$ cat src/rtl/vermitypes_pkg.sv
// Shared types for the Vermi bus arbiter: bus-owner encoding (also used as the
// arbiter FSM state) and a helper that sizes the dbus run counter.
package vermitypes_pkg;

  typedef enum logic [1:0] {
    OWNER_NONE = 2'd0,
    OWNER_I    = 2'd1,
    OWNER_D    = 2'd2
  } arb_owner_t;

  // Width needed to hold a run count of 0..max_run inclusive.
  function automatic int run_width(input int max_run);
    return (max_run < 1) ? 1 : $clog2(max_run + 1);
  endfunction

endpackage

$ cat src/rtl/vermi_arb_pick.sv
// Combinational owner selection for the Vermi bus arbiter.
// Build option: ARB_ROUND_ROBIN_EN selects round-robin; otherwise fixed dbus priority
// with a D_MAX_RUN anti-starvation limit.
module vermi_arb_pick
  import vermitypes_pkg::*;
#(
  parameter int D_MAX_RUN = 4,
  parameter int D_RUN_W   = 3
) (
  input  logic               i_valid,
  input  logic               d_valid,
  input  arb_owner_t         last,
  input  logic [D_RUN_W-1:0] d_run,
  output arb_owner_t         owner
);

  arb_owner_t conflict_owner;

`ifdef ARB_ROUND_ROBIN_EN
  logic unused_run;
  assign unused_run = ^d_run;

  // Alternate on conflict; `last` only ever holds I or D once out of reset.
  assign conflict_owner = (last == OWNER_I) ? OWNER_D : OWNER_I;
`else
  logic unused_last;
  assign unused_last = ^last;

  assign conflict_owner = (d_run >= D_RUN_W'(D_MAX_RUN)) ? OWNER_I : OWNER_D;
`endif

  // NOTE: every output of a combinational block gets a default first so no path
  // leaves it unassigned, which would otherwise infer a latch.
  always_comb begin
    owner = OWNER_NONE;
    case ({i_valid, d_valid})
      2'b10:   owner = OWNER_I;
      2'b01:   owner = OWNER_D;
      2'b11:   owner = conflict_owner;
      default: owner = OWNER_NONE;
    endcase
  end

endmodule

$ cat src/rtl/vermi_bus_arbiter.sv
// Shares one memory port between the core's instruction bus and data bus. The grant
// is locked from issue until m_ready. Build option: ARB_ROUND_ROBIN_EN (see vermi_arb_pick).
module vermi_bus_arbiter
  import vermitypes_pkg::*;
#(
  parameter int ADDR_W    = 32,
  parameter int DATA_W    = 32,
  parameter int D_MAX_RUN = 4
) (
  input  logic                clk,
  input  logic                reset,

  input  logic                i_valid,
  output logic                i_ready,
  input  logic [ADDR_W-1:0]   i_address,
  input  logic [ADDR_W-1:0]   i_lookahead,
  output logic [DATA_W-1:0]   i_rdata,

  input  logic                d_valid,
  output logic                d_ready,
  input  logic [ADDR_W-1:0]   d_address,
  input  logic [DATA_W/8-1:0] d_wstrobe,
  input  logic [DATA_W-1:0]   d_wdata,
  output logic [DATA_W-1:0]   d_rdata,
  output logic                d_irq,

  output logic                m_valid,
  input  logic                m_ready,
  output logic [ADDR_W-1:0]   m_address,
  output logic [ADDR_W-1:0]   m_lookahead,
  output logic [DATA_W/8-1:0] m_wstrobe,
  output logic [DATA_W-1:0]   m_wdata,
  input  logic [DATA_W-1:0]   m_rdata,
  input  logic                m_irq
);

  localparam int D_RUN_W = run_width(D_MAX_RUN);

  arb_owner_t         state_q, state_d;
  arb_owner_t         last_q, last_d;
  logic [D_RUN_W-1:0] d_run_q, d_run_d;
  arb_owner_t         pick_owner;
  arb_owner_t         owner;
  logic               i_done;
  logic               d_done;

  vermi_arb_pick #(
    .D_MAX_RUN (D_MAX_RUN),
    .D_RUN_W   (D_RUN_W)
  ) u_pick (
    .i_valid (i_valid),
    .d_valid (d_valid),
    .last    (last_q),
    .d_run   (d_run_q),
    .owner   (pick_owner)
  );

  // In IDLE the fresh pick drives the bus this cycle; in a LOCK state the holder keeps it.
  assign owner = (state_q == OWNER_NONE) ? pick_owner : state_q;

  always_comb begin
    m_valid     = 1'b0;
    i_ready     = 1'b0;
    d_ready     = 1'b0;
    m_address   = i_address;
    m_lookahead = i_lookahead;
    m_wstrobe   = '0;
    m_wdata     = '0;
    case (owner)
      OWNER_I: begin
        m_valid = !reset;
        i_ready = m_ready && !reset;
      end
      OWNER_D: begin
        m_valid     = !reset;
        d_ready     = m_ready && !reset;
        m_address   = d_address;
        m_lookahead = d_address;
        m_wstrobe   = d_wstrobe;
        m_wdata     = d_wdata;
      end
      default: ;
    endcase
  end

  assign i_rdata = m_rdata;
  assign d_rdata = m_rdata;
  assign d_irq   = m_irq;

  assign i_done = i_valid && i_ready;
  assign d_done = d_valid && d_ready;

  always_comb begin
    state_d = state_q;
    case (state_q)
      OWNER_NONE: if (owner != OWNER_NONE && !m_ready) state_d = owner;
      default:    if (m_ready) state_d = OWNER_NONE;
    endcase
  end

  always_comb begin
    last_d = last_q;
    if (i_done)      last_d = OWNER_I;
    else if (d_done) last_d = OWNER_D;
  end

  // The run only counts dbus wins that actually made the ibus wait.
  always_comb begin
    d_run_d = d_run_q;
    if (i_done || !i_valid)
      d_run_d = '0;
    else if (d_done && d_run_q < D_RUN_W'(D_MAX_RUN))
      d_run_d = d_run_q + D_RUN_W'(1);
  end

  // NOTE: sequential state uses non-blocking assignments so every flop samples
  // pre-edge values regardless of block ordering.
  always_ff @(posedge clk or posedge reset) begin
    if (reset) begin
      state_q <= OWNER_NONE;
      last_q  <= OWNER_D;
      d_run_q <= '0;
    end else begin
      state_q <= state_d;
      last_q  <= last_d;
      d_run_q <= d_run_d;
    end
  end

endmodule

$ cat config.mk
export PLATFORM = ihp-sg13g2
export DESIGN_NAME = vermi_bus_arbiter
export DESIGN_NICKNAME = d
export VERILOG_FILES = /design/src/rtl/vermitypes_pkg.sv /design/src/rtl/vermi_arb_pick.sv /design/src/rtl/vermi_bus_arbiter.sv
export SDC_FILE = /design/constraint.sdc
export NUM_CORES = 1
export LEC_CHECK = 0
export ABC_AREA = 0
export BUFFER_PORTS_ARGS = -buffer_cell sg13g2_buf_4
export CAP_MARGIN = 20
export CORE_UTILIZATION = 30
export CTS_BUF_LIST = sg13g2_buf_8
export CTS_CLUSTER_SIZE = 4
export DETAILED_ROUTE_END_ITERATION = 10
export PLACE_DENSITY = 0.85
export REMOVE_ABC_BUFFERS = 1
export SLEW_MARGIN = 25
export SYNTH_ARGS = -nofsm -noshare
export SYNTH_HDL_FRONTEND = slang
export SYNTH_SLANG_ARGS = --single-unit
export TNS_END_PERCENT = 1
$ cat constraint.sdc
create_clock -name clk -period 1.07 [get_ports clk]
set_clock_uncertainty 0.1 [all_clocks]
set_input_delay 0.0535 -clock clk [delete_from_list [all_inputs] [get_ports clk]]
set_output_delay 0.0535 -clock clk [all_outputs]
set_load 0.01 [all_outputs]
=== Yosys cells after proc, flatten, opt, wreduce, memory -nomap -nowiden ===
Cells that the tools add are included.

* Bits in registers: 5
* Input port bits: 170
* Output and inout port bits: 168
* Word-level logic and storage cells: 41

* Add/sub/neg operators: 1
* Order comparisons: 2
* Equal/unequal tests: 6
* Muxes and demuxes: 15
* Reductions and logical operators: 15

{| class="wikitable"
|+ Operators by type and width
! cell !! count
|-
| 32-bit two-way mux || 3
|-
| 2-bit two-way mux || 5
|-
| 2-bit equality test, second input constant || 3
|-
| 3-bit two-way mux || 2
|-
| 2-bit case mux with 3 select lines || 1
|-
| 2-bit nonzero test || 3
|-
| 1-bit logical AND || 5
|-
| 2-bit by 1-bit equality test with 1-bit output, second input constant || 2
|-
| 4-bit two-way mux || 1
|-
| 3-bit by 1-bit adder with 3-bit output, second input constant || 1
|-
| 3-bit greater-or-equal comparator, second input constant || 1
|-
| 1-bit zero test || 3
|-
| 3-bit < comparator, second input constant || 1
|-
| 1-bit two-way mux || 3
|-
| 2-bit zero test || 1
|-
| 2-bit by 1-bit != test with 1-bit output, second input constant || 1
|-
| 2-bit AND reduction || 1
|-
| 2-bit OR reduction || 1
|-
| 1-bit logical OR || 1
|}

=== Longest topological paths before layout ===
Gate-level depths: netlist (run 1).

* Depth after elaboration: 10
* Depth in mapped cells: 6
* Depth with buffers taken out: 4

=== Hierarchy ===
Synthesis (run 1) repeated with hierarchy kept, for this count alone.

* Cell total of the unflattened synthesis: 230
* Area total of the unflattened synthesis: 2946.6 µm²

{| class="wikitable"
|+ By module, submodules not included
! module !! instances !! cells each !! area an instance (µm²) !! seq. area each (µm²)
|-
| vermi_bus_arbiter || 1 || 226 || 2913.9 || 342.9
|-
| vermi_arb_pick || 1 || 4 || 32.7 || 0.0
|}

=== Least setup slack after synthesis (run 1) ===
No wires, ideal clock.

* Kind: register to output
* Start point: register d_run_q[2]
* End point: output port m_address[0]
* Arrival: 0.798 ns
* Data required time: 0.917 ns
* Setup slack: 0.119 ns
* Cell stages (with the launch flop): 7
* Buffers on the path: 2
* Path through: dfrbpq_1 > nand2_2 > a21oi_2 > or2_2 > buf_16 > buf_16 > mux2_1

* Word-level cells in the longest chain between the ends: 6

{| class="wikitable"
|+ RTL lines
! element !! RTL line !! RTL
|-
| from (decl) || vermi_bus_arbiter.sv:41 || <nowiki>logic [D_RUN_W-1:0] d_run_q, d_run_d;</nowiki>
|-
| from (signal assigned) || vermi_bus_arbiter.sv:126 || <nowiki>d_run_q <= d_run_d;</nowiki>
|-
| 3-bit greater-or-equal comparator || vermi_arb_pick.sv:29 || <nowiki>assign conflict_owner = (d_run >= D_RUN_W'(D_MAX_RUN)) ? OWNER_I : OWNER_D;</nowiki>
|-
| 2-bit two-way mux || vermi_arb_pick.sv:29 ||
|-
| 2-bit case mux with 3 select lines || vermi_arb_pick.sv:36 || <nowiki>case ({i_valid, d_valid})</nowiki>
|-
| 2-bit two-way mux || vermi_bus_arbiter.sv:59 || <nowiki>assign owner = (state_q == OWNER_NONE) ? pick_owner : state_q;</nowiki>
|-
| 2-bit equality test || vermi_bus_arbiter.sv:69 || <nowiki>case (owner)</nowiki>
|-
| 32-bit two-way mux || vermi_bus_arbiter.sv:69 ||
|-
| to (decl) || vermi_bus_arbiter.sv:29 || <nowiki>output logic [ADDR_W-1:0] m_address,</nowiki>
|}

No other way between the ends.

=== Worst setup path in the final report (run 1) ===
* Start point: register d_run_q[2]
* End point: output port m_lookahead[27]

* Word-level cells in the longest chain between the ends: 6

{| class="wikitable"
|+ RTL lines
! element !! RTL line !! RTL
|-
| 3-bit greater-or-equal comparator || vermi_arb_pick.sv:29 ||
|-
| 2-bit two-way mux || vermi_arb_pick.sv:29 ||
|-
| 2-bit case mux with 3 select lines || vermi_arb_pick.sv:36 ||
|-
| 2-bit two-way mux || vermi_bus_arbiter.sv:59 ||
|-
| 2-bit equality test || vermi_bus_arbiter.sv:69 ||
|-
| 32-bit two-way mux || vermi_bus_arbiter.sv:69 ||
|-
| to (decl) || vermi_bus_arbiter.sv:30 || <nowiki>output logic [ADDR_W-1:0] m_lookahead,</nowiki>
|}

No other way between the ends.

==> impl_metrics.json, run 1 <==
{
  "status": "complete, but fails checks",
  "violations": "setup timing",
  "clock-root-buffer": "buf_8",
  "yosys.area.top_type": "mux2_1",
  "initial_core_util_pct": 31.1,
  "ys_types": 20,
  "drv_fanout": 0,
  "numCtsBuffers": 3,
  "ys_seq_area_share_pct": 8.65,
  "cts_tree": "built",
  "required_ns": 0.92,
  "htreeDepth": 1,
  "grt_pass1_vias": 2225,
  "rows": 25,
  "grtUsagemetal2_pct": 26.6,
  "diodes": 0,
  "finalHoldViolCount": 0,
  "dp_hpwl_um": 15400,
  "drt_iter0_markers": 101,
  "wire_per_inst_um": 39.1,
  "r2r-start": "d_run_q[2]$_DFFE_PP0P_",
  "fmax_mhz": 866,
  "syn_inst": 216,
  "core_um2": 9120,
  "vias_per_cell": 5.22,
  "drv_slew": 0,
  "post-route-period-util_pct": 108,
  "portBuffers": 239,
  "cp-endpoint": "m_lookahead[27]",
  "synthTopCellsByCount": "buf_1 (68), mux2_1 (64), and2_1 (36)",
  "cts.path.max_buffers": 2,
  "ir_drop_mv": 7.35,
  "tightest_slew_ns": 0.173,
  "clkTransAtPathRegs_ns": 0.02,
  "die_area_um2": 17500,
  "cp_max_fo": 7,
  "cts_num_sinks": 5,
  "period_minus_slack_ns": 1.16,
  "yosys-top-cells-area": "mux2_1 (41%), buf_1 (17%), and2_1 (12%)",
  "r2r_cells": 5,
  "max-cap-violations": 0,
  "gp_congestion": 0.605,
  "netlist_area_um2": 2830,
  "die_w_um": 132,
  "rsz0062_at_grt": "yes",
  "worst-r2r-setup-slack_ns": 0.12,
  "fin_util_pct": 66.8,
  "drive_above_1_share_pct": 64.3,
  "p_leak_nw": 266,
  "holdWs_ns": 0.00706,
  "use_metal4_pct": 0.540,
  "area_growth_pct": 115,
  "first_pass_iters": 4,
  "yosysWarnings": 1,
  "grt_pass1_wl_um": 21500,
  "grt_busiest_layer": "Metal2",
  "fin_tns_setup_ns": -4.97,
  "boundaryPins": 338,
  "crit_start": "d_run_q[2]$_DFFE_PP0P_",
  "drc": 0,
  "die_height_um": 132,
  "grt-ovfl-total": 0,
  "drtAntennaViolNets": 0,
  "syn-mean-instance-area_um2": 13.1,
  "power.total_mw": 1.90,
  "fin_ws_ns": -0.0853,
  "yosysTopAreaCellShare_pct": 41.0,
  "tapCellCount": 0,
  "grt_max_degree": 9,
  "powerDensity_nw_per_um2": 311,
  "wl_um": 16200,
  "setup_viol": 89,
  "cp.arrival_ns": 1.00,
  "synth_top_flop_cell": "dfrbpq_1",
  "r2r-end": "d_run_q[2]$_DFFE_PP0P_",
  "critical_path_class": "flip-flop to output pin",
  "use_metal3_pct": 17.5,
  "yosysMostFrequentCell": "buf_1",
  "hold_class": "input port to output pin",
  "vias": 2166,
  "setup.worst_path.start_class": "flip-flop",
  "cp-end-kind": "output pin",
  "insertion_delay_ns": 0.12,
  "slew_headroom_pct": 93.1,
  "track_usage_pct": 12.0,
  "synth_seq_cells": 5,
  "layout.nets": 586,
  "antenna_found_initial": 0
}
layout make-up:
cell class,instances,area (um2)
Clock buffer,3,70.8
Clock inverter,1,5.44
Fill cell,468,3030
Inverter,5,27.2
Multi-Input combinational cell,131,1780
Sequential cell,5,247
Timing Repair Buffer,270,3960
worst min path at each step:
stage	depth (start not counted)	slack (ns)	end	from
floorplan	1	0.006	state_q[0]$_DFFE_PP0P_	m_ready
global placement	0	0.007	d_rdata[11]	m_rdata[11]
detailed placement	0	0.007	d_rdata[11]	m_rdata[11]
CTS	0	0.007	d_rdata[11]	m_rdata[11]
global route	0	0.007	i_rdata[12]	m_rdata[12]
finish	0	0.007	d_rdata[11]	m_rdata[11]
metrics by stage:
stage	setup WS (ns)	instance area, um2	cells
5_1_grt	-0.149	6090	415
4_1_cts	-0.114	6080	415
3_3_place_gp	0.00354	5900	404
2_1_floorplan	-0.267	2050	141
3_5_place_dp	-0.00999	5900	404
6_report	-0.0853	6090	415
cells by family (layout without fill, tap and decap cells):
family | count (synthesis) | after routing | synth area share, %
mux | 64 | 64 | 41.0
compound gates | 13 | 13 | 4.36
simple gates | 54 | 54 | 17.5
buf+inv | 80 | 279 | 28.5
flops | 5 | 5 | 8.65
power by group:
| group | internal (mW) | total, mW | switching (mW) |
|---|---|---|---|
| registers | 0.263 | 0.266 | 0.00359 |
| logic | 0.914 | 1.36 | 0.444 |
| clock network | 0.208 | 0.271 | 0.0628 |
| total | 1.38 | 1.90 | 0.510 |
critical path, stage by stage (launching register included):
cell and delay [ns]:
dfrbpq_2 0.18, nand2_2 0.04, a21oi_2 0.05, or2_2 0.18, buf_8 0.11, buf_8 0.09, mux2_1 0.14, buf_4 0.10
what timing repair did:
action / in CTS / in global routing
endpoints found under the setup margin: 92 / 96
hold buffers: 1 / 0
pin swaps: 7 / 1
endpoints found under the hold margin: 2 / 0
resized for setup: 6 / 5
setup buffers: 6 / 0
state kept, by name (all words and copies together), names as in the netlist:
signal and flops:
d_run_q 3, state_q 2
per-layer routing:
layer / part of all wire [%] / wire length (um)
Metal5: 8.8 / 1430
Metal4: 1.6 / 259
Metal3: 41 / 6610
Metal2: 49 / 7940
cell usage in the layout, fill, tap and decap left out:
cell type and instances:
buf_4 238, mux2_1 64, and2_1 36, buf_8 16, buf_1 10, a21oi_1 8, buf_2 7, inv_1 6
nor2b_1 4, o21ai_1 4, dfrbpq_1 4, nand3_1 3, nand2b_1 2, nor2_1 2, nor3_1 2, nand2_2 1
a21oi_2 1, nor2_2 1, or2_2 1, nor4_1 1, nand4_1 1, dfrbpq_2 1, dlygate4sd3_1 1, buf_16 1
No activity file was read; power rests on OpenSTA's default activity.
==> inputs of run 2 (changes only) <==
Settings changed: PLACE_DENSITY 0.85 to unset, PLACE_DENSITY_LB_ADDON set to 0.15.
==> run 2 against run 1 <==
Effect of this change:
- the run still ends with setup timing unresolved
- largest cell class unchanged
- critical path depth unchanged
- sequential power about the same
- fmax is 2.0% higher
- utilization grew 1.2 points
- final area rose by 1.7%
- flip-flop and latch count is the same
- critical endpoint is now m_lookahead[1]
==> impl_metrics.json, run 2 (synthesis gave the netlist of run 1 again) <==
{
  "antenna_found_initial": 0,
  "grt_pass1_wl_um": 21200,
  "area_growth_pct": 119,
  "cts.path.max_buffers": 2,
  "die_area_um2": 17500,
  "status": "complete, but fails checks",
  "die_w_um": 132,
  "post-route-period-util_pct": 106,
  "ir_drop_mv": 3.93,
  "setup.worst_path.start_class": "flip-flop",
  "cp_max_fo": 8,
  "tightest_slew_ns": 0.184,
  "wire_per_inst_um": 39.3,
  "first_pass_iters": 4,
  "setup_viol": 80,
  "top_register": "d_run_q",
  "drtAntennaViolNets": 0,
  "clock-root-buffer": "buf_8",
  "power.total_mw": 1.94,
  "final_cell_mix": "buf_4 (234), mux2_1 (64), and2_1 (36)",
  "diodes": 0,
  "grt-ovfl-total": 0,
  "fmax_mhz": 883,
  "slowest_stage": "dfrbpq_2",
  "vias_per_cell": 5.21,
  "critPathMostFrequentCell": "buf_8",
  "finalHoldViolCount": 0,
  "largest_reg_flops": 3,
  "vias": 2142,
  "rsz0062_at_grt": "yes",
  "crit_path_cell_trace": "nand2_2 > a21oi_2 > or2_2 > buf_8 > buf_16 > mux2_1 > buf_8",
  "drt_iter0_markers": 157,
  "layout.nets": 582,
  "numCtsBuffers": 3,
  "die_height_um": 132,
  "powerDensity_nw_per_um2": 313,
  "critical_path_class": "flip-flop to output pin",
  "layout_commonest_cell": "buf_4",
  "cpPeakStageDelay_ns": 0.18,
  "required_ns": 0.92,
  "cp-end-kind": "output pin",
  "worst-path-buf-inv": 3,
  "boundaryPins": 338,
  "tapCellCount": 0,
  "cp.arrival_ns": 0.98,
  "stdcell_count": 411,
  "initial_core_util_pct": 31.1,
  "hold_class": "input port to output pin",
  "cts_tree": "built",
  "drive_above_1_share_pct": 65.2,
  "grt_pass1_vias": 2222,
  "drv_slew": 0,
  "max-cap-violations": 0,
  "track_usage_pct": 11.9,
  "portBuffers": 239,
  "pre_cts_ws_ns": 0.000650,
  "drv_fanout": 0,
  "largest_registers": "d_run_q (3), state_q (2)",
  "wl_um": 16200,
  "grt_max_degree": 9,
  "numPlacedInstances": 401,
  "gp_congestion": 0.584,
  "rows": 25,
  "dp_hpwl_um": 15200,
  "p_leak_nw": 263,
  "core_um2": 9120,
  "slew_headroom_pct": 92.6,
  "worst-r2r-setup-slack_ns": 0.09,
  "clkTransAtPathRegs_ns": 0.02,
  "violations": "setup timing",
  "period_minus_slack_ns": 1.13,
  "insertion_delay_ns": 0.12,
  "drc": 0,
  "fin_ws_ns": -0.0622,
  "path_delay_family": "buffers and inverters",
  "cts_num_sinks": 5,
  "htreeDepth": 1
}
[run 2: layout make-up]
class                   instances  area [um2]
repair buffers                266        4050
fillers                       468        2920
multi-input cells             131        1790
flip-flops and latches          5         247
clock buffers                   3        70.8
inverters                       5        27.2
clock inverters                 1        5.44
[run 2: stage by stage]
stage | instance area [um2] | hold slack [ns] | setup TNS (ns) | util [%]
2_1_floorplan | 2050 | 0.00622 | -17.24 | -
3_3_place_gp | 5900 | 0.00712 | 0 | 64.7
3_5_place_dp | 5900 | 0.00712 | 0 | 64.7
4_1_cts | 6090 | 0.00712 | -3.43 | 66.8
5_1_grt | 6190 | 0.00727 | -7.30 | 67.9
6_report | 6190 | 0.00709 | -2.79 | 67.9
[run 2: where the power goes]
group | total [mW] | switching, mW | internal, mW
registers | 0.266 | 0.00357 | 0.263
logic | 1.40 | 0.454 | 0.949
clock network | 0.271 | 0.0628 | 0.208
total | 1.94 | 0.520 | 1.42
[run 2: path summary, 6_finish.rpt]
path / endpoint / cells past startpoint / start
setup / recovery: m_lookahead[1] / 7 / d_run_q[2]$_DFFE_PP0P_
hold / removal: d_rdata[1] / 0 / m_rdata[1]
setup reg to reg: d_run_q[2]$_DFFE_PP0P_ / 6 / d_run_q[2]$_DFFE_PP0P_
hold reg to reg: d_run_q[1]$_DFFE_PP0P_ / 2 / d_run_q[1]$_DFFE_PP0P_
max in group asynchronous: state_q[0]$_DFFE_PP0P_ / 2 / reset
min in group asynchronous: d_run_q[2]$_DFFE_PP0P_ / 2 / reset
[run 2: what timing repair did]
item,CTS,global route
hold endpoints to repair,2,0
setup buffers,4,1
endpoints found under the setup margin,74,103
pin swaps,3,13
hold buffers,1,0
gates resized for setup,7,11
[run 2: layer usage]
| layer | vias to the layer above | wire (um) | global-route usage, % |
|---|---|---|---|
| Metal1 | 1056 | - | - |
| Metal2 | 998 | 7580 | 24.6 |
| Metal3 | 51 | 7400 | 19.8 |
| Metal4 | 37 | 91 | 0.0540 |
| Metal5 | - | 1080 | 3.03 |
